**src/rtl/perceptron_host.sv**
```systemverilog
// Host-side sequencer for the perceptron core: loads weights and learning rate, streams
// samples through the go/sync/done handshake and captures classification, sum and weights.
module perceptron_host #(
  parameter int unsigned DW      = 6,
  parameter int unsigned TIMEOUT = 16
) (
  input  logic          clk,
  input  logic          reset_l,
  // configuration
  input  logic          start,
  input  logic [DW-1:0] w0_init,
  input  logic [DW-1:0] w1_init,
  input  logic [DW-1:0] w2_init,
  input  logic [DW-1:0] n_init,
  // sample stream
  input  logic          s_valid,
  output logic          s_ready,
  input  logic [DW-1:0] s_x1,
  input  logic [DW-1:0] s_x2,
  input  logic          s_label,
  input  logic          s_train,
  // results
  output logic          r_valid,
  output logic          r_class,
  output logic [DW-1:0] r_sum,
  output logic [DW-1:0] r_w0,
  output logic [DW-1:0] r_w1,
  output logic [DW-1:0] r_w2,
  output logic          busy,
  output logic          err,
  // core pins
  output logic          go,
  output logic          update,
  output logic          correct,
  output logic [1:0]    sel_out,
  output logic [DW-1:0] in_val,
  input  logic          sync,
  input  logic          done,
  input  logic          classification,
  input  logic [DW-1:0] out_val
);

  localparam int unsigned CW = $clog2(TIMEOUT + 1);

  typedef enum logic [3:0] {
    StIdle, StLdW0, StLdW1, StLdW2, StLdN, StReady, StSendX1, StSendX2,
    StWait, StSettle, StRdW0, StRdW1, StRdW2, StResult, StErr
  } state_e;

  state_e        state_q, state_d;
  logic [CW-1:0] cnt_q, cnt_d;
  logic [DW-1:0] w0_q, w0_d, w1_q, w1_d, w2_q, w2_d, n_q, n_d;
  logic [DW-1:0] x1_q, x1_d, x2_q, x2_d;
  logic          label_q, label_d, train_q, train_d;
  logic          r_class_q, r_class_d;
  logic [DW-1:0] r_sum_q, r_sum_d, r_w0_q, r_w0_d, r_w1_q, r_w1_d, r_w2_q, r_w2_d;

  // Next-state and WAIT timeout counter.
  always_comb begin
    state_d = state_q;
    cnt_d   = cnt_q;
    unique case (state_q)
      StIdle:   if (start) state_d = StLdW0;
      StLdW0:   if (sync) state_d = StLdW1;
      StLdW1:   if (sync) state_d = StLdW2;
      StLdW2:   if (sync) state_d = StLdN;
      StLdN:    if (sync) state_d = StReady;
      StReady:  if (s_valid) state_d = StSendX1;
      StSendX1: if (sync) state_d = StSendX2;
      // The core takes x2 without a sync, so leave after one cycle.
      StSendX2: begin
        state_d = StWait;
        cnt_d   = '0;
      end
      StWait: begin
        if (done) begin
          state_d = StSettle;
        end else begin
          cnt_d = cnt_q + CW'(1);
          if (cnt_q == CW'(TIMEOUT - 1)) state_d = StErr;
        end
      end
      StSettle: state_d = train_q ? StRdW0 : StResult;
      StRdW0:   state_d = StRdW1;
      StRdW1:   state_d = StRdW2;
      StRdW2:   state_d = StResult;
      StResult: state_d = StReady;
      StErr:    state_d = StErr;
      default:  state_d = StIdle;
    endcase
  end

  // Operand latches and result capture at the relevant exit edges.
  always_comb begin
    w0_d      = w0_q;
    w1_d      = w1_q;
    w2_d      = w2_q;
    n_d       = n_q;
    x1_d      = x1_q;
    x2_d      = x2_q;
    label_d   = label_q;
    train_d   = train_q;
    r_class_d = r_class_q;
    r_sum_d   = r_sum_q;
    r_w0_d    = r_w0_q;
    r_w1_d    = r_w1_q;
    r_w2_d    = r_w2_q;
    if (state_q == StIdle && start) begin
      w0_d = w0_init;
      w1_d = w1_init;
      w2_d = w2_init;
      n_d  = n_init;
    end
    if (state_q == StReady && s_valid) begin
      x1_d    = s_x1;
      x2_d    = s_x2;
      label_d = s_label;
      train_d = s_train;
    end
    // classification is taken one cycle after done, once the core has settled.
    if (state_q == StSettle) begin
      r_class_d = classification;
      r_sum_d   = out_val;
    end
    if (state_q == StRdW0) r_w0_d = out_val;
    if (state_q == StRdW1) r_w1_d = out_val;
    if (state_q == StRdW2) r_w2_d = out_val;
  end

  // State and datapath registers.
  always_ff @(posedge clk or negedge reset_l) begin
    if (!reset_l) begin
      state_q   <= StIdle;
      cnt_q     <= '0;
      w0_q      <= '0;
      w1_q      <= '0;
      w2_q      <= '0;
      n_q       <= '0;
      x1_q      <= '0;
      x2_q      <= '0;
      label_q   <= 1'b0;
      train_q   <= 1'b0;
      r_class_q <= 1'b0;
      r_sum_q   <= '0;
      r_w0_q    <= '0;
      r_w1_q    <= '0;
      r_w2_q    <= '0;
    end else begin
      state_q   <= state_d;
      cnt_q     <= cnt_d;
      w0_q      <= w0_d;
      w1_q      <= w1_d;
      w2_q      <= w2_d;
      n_q       <= n_d;
      x1_q      <= x1_d;
      x2_q      <= x2_d;
      label_q   <= label_d;
      train_q   <= train_d;
      r_class_q <= r_class_d;
      r_sum_q   <= r_sum_d;
      r_w0_q    <= r_w0_d;
      r_w1_q    <= r_w1_d;
      r_w2_q    <= r_w2_d;
    end
  end

  // Moore outputs decoded from the state register only.
  always_comb begin
    go      = 1'b0;
    in_val  = '0;
    s_ready = 1'b0;
    update  = 1'b0;
    correct = 1'b0;
    sel_out = 2'd0;
    r_valid = 1'b0;
    busy    = 1'b1;
    err     = 1'b0;
    unique case (state_q)
      StIdle:   busy = 1'b0;
      StLdW0:   begin go = 1'b1; in_val = w0_q; end
      StLdW1:   begin go = 1'b1; in_val = w1_q; end
      StLdW2:   begin go = 1'b1; in_val = w2_q; end
      StLdN:    begin go = 1'b1; in_val = n_q;  end
      StReady:  s_ready = 1'b1;
      StSendX1: begin go = 1'b1; in_val = x1_q; end
      StSendX2: begin go = 1'b1; in_val = x2_q; end
      StWait:   begin update = train_q; correct = label_q; end
      StSettle: sel_out = 2'd0;
      StRdW0:   sel_out = 2'd3;
      StRdW1:   sel_out = 2'd2;
      StRdW2:   sel_out = 2'd1;
      StResult: r_valid = 1'b1;
      StErr:    begin busy = 1'b0; err = 1'b1; end
      default:  busy = 1'b0;
    endcase
  end

  assign r_class = r_class_q;
  assign r_sum   = r_sum_q;
  assign r_w0    = r_w0_q;
  assign r_w1    = r_w1_q;
  assign r_w2    = r_w2_q;

endmodule

```
**config.mk**
```make
export PLATFORM = ihp-sg13g2
export DESIGN_NAME = perceptron_host
export DESIGN_NICKNAME = d
export VERILOG_FILES = /design/src/rtl/perceptron_host.sv
export SDC_FILE = /design/constraint.sdc
export NUM_CORES = 1
export LEC_CHECK = 0
export ABC_AREA = 1
export BUFFER_PORTS_ARGS = -buffer_cell sg13g2_buf_2
export CAP_MARGIN = 25
export CORE_UTILIZATION = 38
export CTS_CLUSTER_SIZE = 6
export DETAILED_ROUTE_END_ITERATION = 12
export GPL_TIMING_DRIVEN = 0
export PLACE_DENSITY_LB_ADDON = 0.2
export SYNTH_ARGS = -nofsm -noshare
export SYNTH_HDL_FRONTEND = slang
export SYNTH_SLANG_ARGS = --single-unit
```
**constraint.sdc**
```tcl
create_clock -name clk -period 1.02 [get_ports clk]
set_input_delay 0.255 -clock clk [delete_from_list [all_inputs] [get_ports clk]]
set_output_delay 0.255 -clock clk [all_outputs]
set_load 0.02 [all_outputs]
```
* After elaboration in Yosys (flattened, before gate mapping)
Cells that the tools add are included.
** Cells by class
- Reduce and logical (&&, ||, !) cells :: 8
- $mul :: 0
- Equal/unequal tests :: 24
- Shifts and indexed selects :: 0
- Muxes and demuxes :: 22
- $lt $le $gt $ge :: 0
- Divide/modulo/power cells :: 0
- $add $sub $neg :: 1
- Bitwise logic cells :: 0
** Operators by type and width (count)
- 4-bit one-hot mux with 15 select lines :: 1
- 4-bit 2-to-1 mux :: 9
- 6-bit one-hot mux with 6 select lines :: 1
- 4-bit equality test, second input constant :: 7
- 4-bit by 3-bit equality test with 1-bit output, second input constant :: 4
- 2-bit inequality test, second input constant :: 8
- 13-bit OR reduction :: 1
- 5-bit one-hot mux with 2 select lines :: 1
- 4-bit by 2-bit equality test with 1-bit output, second input constant :: 2
- 8-bit AND reduction :: 1
- 1-bit 2-to-1 mux :: 7
- 2-bit one-hot mux with 3 select lines :: 1
- 6-bit OR reduction :: 1
- 5-bit by 1-bit adder with 5-bit output, second input constant :: 1
- 5-bit by 4-bit equality test with 1-bit output, second input constant :: 1
- 5-bit 2-to-1 mux :: 1
- 4-bit by 1-bit equality test with 1-bit output, second input constant :: 1
- 4-bit zero test :: 1
- 3-bit 2-to-1 mux :: 1
- 3-bit inequality test, second input constant :: 1
- 1-bit logical AND :: 2
- 2-bit AND reduction :: 1
- 2-bit nonzero test :: 1
** Storage, ports and cells
- Memories kept :: 0
- Input port bits :: 51
- Bits in read-only memories :: 0
- Latch bits :: 0
- Output and inout port bits :: 40
- Word-level logic and storage cells :: 70
- Register bits :: 72
- Memory bits (writable) :: 0

* Depth between registers and ports, before layout
Gate-level depths: netlist of run 1.
- Word-level depth :: 4
- Gate-level depth with buffers :: 9
- Gate-level depth less buffers :: 9

* Least setup slack after synthesis of run 1
No wires, ideal clock.
- Kind :: reg2out
- Start :: register state_q[0]
- End :: output in_val[2]
- Arrival time :: 848 ps
- Path buffers :: 0
- Data required time :: 765 ps
- Setup slack :: -83 ps
- Cell stages (with the launch flop) :: 7
- Cell sequence :: dfrbpq_1 -> inv_1 -> nor2_1 -> nand2_1 -> inv_1 -> a22oi_1 -> nand3_1
** On the way
- Longest elaborated chain between the ends :: 2
** RTL lines
- from (decl) :: line 50 : state_e state_q, state_d;
- from (signal assigned) :: line 133 : state_q <= StIdle;
- from (signal assigned) :: line 149 : state_q <= state_d;
- 4-bit by 3-bit equality test with 1-bit output (tied with other cells) :: line 178 : unique case (state_q)
- 6-bit one-hot mux with 6 select lines * :: line 178
- to (decl) :: line 36 : output logic [DW-1:0] in_val,
Mark *: on every way between the ends. The rest lies on a longest branch, timed or not.

* Worst setup path in the final report of run 1
- Start :: register state_q[3]
- End :: output in_val[2]
Same word-level chain as after synthesis.

==> results.toml, run 1 <==
[clocking]
cts_buffer_depth = 2
cts_buffers = 17
cts_root_buffer = "buf_4"
clock_latency_ns = 0.34
cts_num_sinks = 72
clk_pin_slew_worst_paths_ns = 0.03
cts_hold_buf = 0
cts_tree = "done"
htree_levels = 4

[global_routing]
grt_pass1_wl_mm = 21.96
grtUsageTotal_pct = 7.649
antenna_found_initial = 0
grt_pass1_vias = 3198
grt_overflow = 0
grt_max_degree = 17

[timing]
drv_fanout = 1
clock_skew_ns = 0.006932
fmax_mhz = 675.8
relSlewSlack_pct = 90.27
fin_ws_ns = -0.4597
hold_violations = 0
setup_viol = 82
rsz0062_at_grt = "yes"
worst_slew_pin_slew_ns = 0.2439
final-max-slew-violation-count = 0
period_share_pct = 145.1
finalSetupTns_ns = -19.79
fin_crit_ns = 1.480

[yosys]
synth-seq-area-share_pct = 57.79
synth_compound_area_share_pct = 7.988
synth_xor_area_share_pct = 0
synthSimpleGateAreaFrac_pct = 17.81
synth_area_um2 = 6104
synth_comb_area_leader = "simple AND/OR/NAND/NOR gates"
synth_cell_types = 23
syn_avg_cell_area_um2 = 18.44
yosys_warnings = 1
synth_mux_area_share_pct = 10.85
yosys_register_bits = 72
syn-num-nets = 382
netlist_instances = 331

[cells_and_area]
final_util_pct = 57.83
syn_to_final_growth_pct = 49.20
multi_input_area_um2 = 2397
fin_cells = 561
nets = 599
drive_gt1_share_pct = 42.96
seqCellArea_um2 = 3534
fill_cells = 827
diodes = 0

[critical_path]
worstPathMaxFanout = 4
endpoint_kind = "output port"
crit_arrival_ns = 1.22
critical_path.startpoint_type = "flop"
cp.required_ns = 0.76
criticalPathCategory = "flop to output port"

[floorplan]
row_count = 33
die-area_um2 = 26160
die_w_um = 161.7
die_h_um = 161.7
taps = 0
start_util_pct = 38.76
ioPinCount = 91
coreArea_um2 = 15750

[run]
maxCapViolCount = 0

[placement]
dp.cells = 441
post-dp-hpwl_mm = 10.30
io_buffers = 90
routabilityCongestion = 0.5031
dp_slack_ns = -0.3417

[detailed_routing]
wirelength_mm = 15.69
drtIter0Drc = 173
vias_per_cell = 5.727
ant_nets = 0
avgRoutedWirePerCell_um = 27.97
first_pass_iters = 4
via_count = 3213
metal3WireLength_mm = 6.470
wl_metal2_mm = 8.370
metal4_length_um = 850
drc = 0

[power_and_ir_drop]
power_density_nw_per_um2 = 1482
worst_ir_drop_vdd_v = 0.02102
cellLeakagePower_nw = 499.0

[min_path]
hp-class = "primary input to flop"

[status]
status = "finished with violations"
violations = "max-fanout violations, negative setup slack"
## cells in the mapped netlist
library cell	count	share of area, %
buf_1	3	0.36
nor2_1	26	3.1
a22oi_1	14	2.5
nand3_1	12	1.8
inv_1	25	2.2
inv_2	2	0.24
mux2_1	31	9.2
nor2_2	10	1.8
and2_1	2	0.30
buf_8	4	1.5
a21oi_1	6	0.89
inv_8	1	0.30
nand2_1	68	8.1
mux2_2	5	1.6
nand2_2	6	1.1
nor3_1	3	0.45
buf_2	1	0.15
nand2b_1	2	0.30
nand4_1	2	0.36
nor2b_1	4	0.59
buf_16	1	0.74
dfrbpq_1	72	58
o21ai_1	31	4.6
## timing repair
item / CTS / global route
resized for setup: 78 / 65
setup buffers: 68 / 44
setup endpoints to repair: 67 / 86
gates cloned: 0 / 0
pin swaps: 28 / 31
## flip-flops by register name, indices dropped and copies added (netlist names)
register,flops
state_q,4
cnt_q,5
r_sum,6
x1_q,6
r_w1,6
r_w0,6
n_q,6
train_q,1
r_w2,6
w2_q,6
x2_q,6
w1_q,6
r_class,1
w0_q,6
label_q,1
## cells by family (layout without fill, tap and decap cells)
kind of cell,count (synthesis),count (layout)
buf+inv,37,267
flops,72,72
compound gates,51,51
mux,36,36
simple gates,135,135
## through the flow
stage | power [mW] | hold WS (ns) | area, um2
finish | 13.50 | 0.07933 | 9106
global route | 14.12 | 0.06395 | 9106
CTS | 12.79 | 0.06969 | 8553
detailed placement | 9.762 | 0.2797 | 7085
global placement | 9.670 | 0.2783 | 6940
floorplan | 8.454 | 0.2679 | 6124
## per-layer routing
layer   GRT usage, %  part of all wire [%]
Metal2         19.36                    53
Metal3         11.73                    41
Metal4        0.4342                   5.4
Metal5             0                     0
## area by class of cell
cell class                 instances  share of cell area, %
clock inverter                     8                 0.4782
timing repair buffer             201                  25.14
clock buffer                      24                  4.862
buffer                             6                  2.271
multi-input combinational        222                  26.32
sequential                        72                  38.81
inverter                          28                  2.112
## worst paths after layout
check	endpoint	slack (ns)	depth (start not counted)	start
worst min-delay path	w0_q[0]	0.08	3	w0_init[0]
max in group asynchronous	r_w2[1]	0.11	5	reset_l
min in group asynchronous	x2_q[1]	0.24	2	reset_l
worst min register to register	r_w2[2]	0.29	2	r_w2[2]
worst max-delay path	in_val[2]	-0.46	7	state_q[3]
worst max register to register	state_q[0]	-0.44	16	state_q[0]
## report_power, final
part	switching [mW]	internal, mW	total, mW
Sequential	0.502	5.71	6.21
Combinational	2.51	2.64	5.16
Clock	0.845	1.28	2.13
## placed cells by master, fill, tap and decap left out, drive strengths merged
cell,Yosys,layout
a21oi,6,6
a22oi,14,14
and2,2,2
buf,9,231
dfrbpq,72,72
inv,28,36
mux2,36,36
nand2,74,74
nand2b,2,2
nand3,12,12
nand4,2,2
nor2,36,36
nor2b,4,4
nor3,3,3
o21ai,31,31
## worst max-delay path: stages, from the launching register on
cell and delay [ns]:
dfrbpq_2 0.23, nor2_2 0.07, buf_2 0.08, nand2_2 0.07
inv_4 0.04, a22oi_1 0.14, nand3_1 0.13, buf_2 0.13
Note: power is estimated with default switching activity, not from simulation.
==> run 2: changes to the inputs <==
--- a/constraint.sdc
+++ b/constraint.sdc
@@ -3,2 +3,2 @@
 set_output_delay 0.255 -clock clk [all_outputs]
-set_load 0.02 [all_outputs]
+set_load 0.01 [all_outputs]
==> run 2 against run 1 <==
Against the previous run: the flow still finishes with violations (max-fanout violations, negative setup slack); sequential share of layout area grew 2.1 points; flip-flop and latch count is the same; register-to-register slack gained 0.18 ns; combinational power shrank 15%; clock skew shrank 0.0032 ns; core utilization shrank 3.0 points; non-clock buffer count shrank 21; final area shrank 5.2%; first-iteration DRC count grew 6.9%.
==> results.toml, run 2 (synthesized netlist as in run 1, its figures left out) <==
[status]
status = "finished with violations"
violations = "max-fanout violations, negative setup slack"

[clocking]
clock_latency_ns = 0.33
cts_root_buffer = "buf_4"
htree_levels = 4
cts_tree = "done"
cts_buffers = 17
cts_num_sinks = 72
clk_pin_slew_worst_paths_ns = 0.03
cts_buffer_depth = 2

[power_and_ir_drop]
swShare_pct = 26.91
pwr-share-seq_pct = 49.2
worst_ir_drop_vdd_v = 0.02276
clock_power_share_pct = 15.9
power_density_nw_per_um2 = 1463
cellLeakagePower_nw = 521.2
combPwrFrac_pct = 34.8
p_sw_mw = 3.402
intPower_mw = 9.237
power_mw = 12.64

[detailed_routing]
drc = 0
ant_nets = 0
wl_metal2_mm = 8.147
vias_per_cell = 5.801
via_count = 3092
metal4_length_um = 713
drtIter0Drc = 185
wirelength_mm = 15.27
metal3WireLength_mm = 6.413
first_pass_iters = 4
avgRoutedWirePerCell_um = 28.66

[critical_path]
r2r-end = "w1_q[3]"
reg2reg_depth = 10
regToRegStartpoint = "state_q[1]"
criticalPathCategory = "flop to output port"
critical_path.startpoint_type = "flop"
crit_arrival_ns = 1.19
cp.required_ns = 0.76
endpoint_kind = "output port"
r2r_slack_ns = -0.26
worstPathMaxFanout = 7
startpoint = "state_q[0]"

[run]
maxCapViolCount = 0

[min_path]
min_to = "w0_q[0]"
holdPathStages = 3
hold_start = "w0_init[0]"
hp-class = "primary input to flop"

[timing]
fin_crit_ns = 1.450
fin_ws_ns = -0.4296
fmax_mhz = 689.8
clock_skew_ns = 0.003747
setup_viol = 79
drv_fanout = 1
relSlewSlack_pct = 89.34
hold_violations = 0
finalSetupTns_ns = -15.62
final-max-slew-violation-count = 0
period_share_pct = 142.1
worst_slew_pin_slew_ns = 0.2674
rsz0062_at_grt = "yes"

[global_routing]
grtUsageTotal_pct = 7.384
antenna_found_initial = 0
grt_max_degree = 17
grt_overflow = 0
grt_pass1_vias = 3085
grt_pass1_wl_mm = 21.25

[floorplan]
ioPinCount = 91
row_count = 33
start_util_pct = 38.76
coreArea_um2 = 15750
die_w_um = 161.7
die_h_um = 161.7
taps = 0
die-area_um2 = 26160

[cells_and_area]
syn_to_final_growth_pct = 41.50
mostFrequentLayoutCells = "buf_2, dfrbpq_1, buf_1"
diodes = 0
layout_commonest_cell = "buf_2"
nets = 578
drive_gt1_share_pct = 41.28

[placement]
post-dp-hpwl_mm = 10.19
dp_slack_ns = -0.3924
routabilityCongestion = 0.4989
io_buffers = 90
run 2: what timing repair did:
action,4_1_cts,5_1_grt
resized for setup,57,47
setup buffers,47,37
pin swaps,23,25
hold buffers,0,0
endpoints found under the setup margin,78,84
run 2: critical path, stage by stage, from the launching register on:
cell	delay (ns)
dfrbpq_2	0.25
buf_2	0.11
nand2_2	0.09
nor2_2	0.09
buf_8	0.10
a22oi_1	0.07
nand3_1	0.06
buf_2	0.09
run 2: power by group through the flow:
stage	clock network, mW	registers, mW	logic (mW)
2_1_floorplan	0	6.20	1.96
3_3_place_gp	0	6.21	3.16
3_5_place_dp	0	6.21	3.24
4_1_cts	2.05	6.20	3.82
5_1_grt	2.18	6.33	4.75
6_report	2.01	6.22	4.40
run 2: how the worst max path moves through the flow:
| stage | end | slack, ns | cells past startpoint |
|---|---|---|---|
| 2_1_floorplan | in_val[0] | 0.007 | 6 |
| 3_3_place_gp | w1_q[3] | -0.42 | 1 |
| 3_5_place_dp | n_q[4] | -0.39 | 7 |
| 4_1_cts | in_val[0] | -0.42 | 7 |
| 5_1_grt | in_val[0] | -0.54 | 8 |
| 6_report | in_val[3] | -0.43 | 7 |
run 2: cell type report:
class | count | area (um2)
Clock inverter | 8 | 43.55
Timing Repair Buffer | 178 | 1872
Buffer | 8 | 237.7
Multi-Input combinational cell | 222 | 2368
Sequential cell | 72 | 3534
Clock buffer | 17 | 391.9
Fill cell | 830 | 7111
Inverter | 28 | 188.7
run 2: metal layers:
layer / up-vias / global-route usage (%) / share of wire [%]
Metal1: 1560 / - / -
Metal2: 1418 / 18.29 / 53
Metal3: 114 / 11.87 / 42
Metal4: 0 / 0.1042 / 4.7
Metal5: - / 0 / 0
run 2: per-stage QoR:
step                cell area, um2  hold WS [ns]  cells  utilization, %
finish                        8637       0.08868    533           54.85
global route                  8637       0.06538    533           54.85
CTS                           8099       0.07643    506           51.43
detailed placement            7071        0.2805    440           44.90
global placement              6933        0.2780    421           44.03
floorplan                     6116        0.2679    331               -
==> run 3: changes to the inputs <==
==> constraint.sdc (replaced) <==
create_clock -name clk -period 1.02 [get_ports clk]
set_input_delay 0.204 -clock clk [delete_from_list [all_inputs] [get_ports clk]]
set_output_delay 0.204 -clock clk [all_outputs]
set_load 0.01 [all_outputs]
==> run 3 against run 2 <==
Against the previous run: the run still ends with max-fanout violations, negative setup slack unresolved; clock skew up 0.0027 ns; flip-flop and latch count unchanged; worst setup slack better by 0.063 ns; die area unchanged; combinational power down 2%; highest routed layer unchanged; routed wire length down 5.5%; critical endpoint is now in_val[5]; cell count down 0.56%.
==> results.toml, run 3 (synthesized netlist as in run 1, its figures left out) <==
[clocking]
cts_tree = "done"
cts_hold_buf = 0
cts_root_buffer = "buf_4"
clock_latency_ns = 0.33
cts_buffers = 17
cts_buffer_depth = 2
htree_levels = 4
cts_num_sinks = 72
clk_pin_slew_worst_paths_ns = 0.04

[timing]
final-max-slew-violation-count = 0
fin_crit_ns = 1.386
period_share_pct = 135.9
rsz0062_at_grt = "yes"
hold_violations = 0
setup_viol = 76
fmax_mhz = 721.4
timing.hold.ws_ns = 0.03569
relSlewSlack_pct = 89.92
finalSetupTns_ns = -13.16
clock_skew_ns = 0.006413
fin_ws_ns = -0.3663
worst_slew_pin_slew_ns = 0.2527
drv_fanout = 1

[global_routing]
grtUsagemetal2_pct = 18.27
grt_max_degree = 17
grtUsageTotal_pct = 7.244
grt_pass1_vias = 3035
grt_overflow = 0
grt-busiest-layer = "Metal2"
antenna_found_initial = 0
metal3_usage_pct = 11.47
grt_pass1_wl_mm = 20.95
grt_util_metal4_pct = 0

[critical_path]
worstPathMaxFanout = 6
criticalPathCategory = "flop to output port"
critical_path.startpoint_type = "flop"
reg2reg_depth = 10
endpoint_kind = "output port"
crit_arrival_ns = 1.18
cp.required_ns = 0.82

[cells_and_area]
layout_commonest_cell = "buf_2"
syn_to_final_growth_pct = 39.98
drive_gt1_share_pct = 39.43
fill_cells = 870
nets = 575
diodes = 0
mostFrequentLayoutCells = "buf_2, dfrbpq_1, nand2_1"

[detailed_routing]
drc = 0
avgRoutedWirePerCell_um = 27.22
first_pass_iters = 4
wirelength_mm = 14.43
ant_nets = 0
vias_per_cell = 5.766
drtIter0Drc = 112
via_count = 3056

[floorplan]
start_util_pct = 38.76
coreArea_um2 = 15750
row_count = 33
die_w_um = 161.7
taps = 0
ioPinCount = 91
die-area_um2 = 26160
die_h_um = 161.7

[power_and_ir_drop]
worst_ir_drop_vdd_v = 0.02205
power_mw = 12.53
cellLeakagePower_nw = 519.6
power_density_nw_per_um2 = 1466

[status]
violations = "max-fanout violations, negative setup slack"
status = "finished with violations"

[placement]
io_buffers = 90
post-dp-hpwl_mm = 10.28
routabilityCongestion = 0.4927

[min_path]
hp-class = "primary input to flop"
holdPathStages = 3

[run]
maxCapViolCount = 0
-- run 3: changes by cell type in the layout (fill, tap and decap cells not counted) --
| cell | previous run | this run |
|---|---|---|
| nand2_1 | 48 | 55 |
| nand2_2 | 26 | 19 |
| buf_1 | 52 | 51 |
| buf_16 | 7 | 6 |
| buf_2 | 107 | 106 |
| inv_1 | 26 | 27 |
| inv_2 | 7 | 6 |
| nor2_1 | 16 | 17 |
| nor2_2 | 20 | 19 |
-- run 3: repair_timing --
item / in CTS / in global routing
gates resized for setup: 64 / 27
setup buffers: 42 / 27
pin swaps: 19 / 18
setup endpoints to repair: 83 / 80
-- run 3: worst paths after layout --
kind | from | endpoint | slack, ns
setup / recovery | state_q[3] | in_val[5] | -0.37
hold / removal | w0_init[4] | w0_q[4] | 0.04
setup reg to reg | state_q[3] | w2_q[1] | -0.25
hold reg to reg | r_sum[1] | r_sum[1] | 0.29
max in group asynchronous | reset_l | r_sum[3] | 0.19
min in group asynchronous | reset_l | w2_q[4] | 0.19
-- run 3: where the power goes --
part	switching, mW	internal, mW
logic	2.00	2.31
registers	0.489	5.71
clock network	0.809	1.20
-- run 3: metrics by stage --
step                worst slack (ns)  cell area [um2]  util [%]  std cells
floorplan                   0.002608             6104         -        331
CTS                          -0.3445             8158     51.80        506
finish                       -0.3663             8544     54.26        530
global route                 -0.4637             8544     54.26        530
global placement             -0.5037             6920     43.95        421
detailed placement           -0.4767             7058     44.82        440
-- run 3: routing by layer --
metal   vias to the layer above  wire, um
Metal4                        0       514
Metal1                     1552         -
Metal5                        -         0
Metal3                       85      6110
Metal2                     1419      7803
-- run 3: final cells by class --
class | count | area (um2) | share of cell area [%]
plain buffers | 7 | 179.6 | 2.102
clock buffers | 17 | 391.9 | 4.587
clock inverters | 8 | 43.55 | 0.5097
inverters | 28 | 186.9 | 2.187
multi-input cells | 222 | 2339 | 27.37
flip-flops and latches | 72 | 3534 | 41.37
repair buffers | 176 | 1869 | 21.87
-- run 3: worst max-delay path: stages, from the launching register on --
cell and delay [ns]:
dfrbpq_2 0.23, inv_8 0.03, nand2_2 0.07, nor2_2 0.07
buf_8 0.09, a22oi_1 0.08, nand4_1 0.15, buf_2 0.12
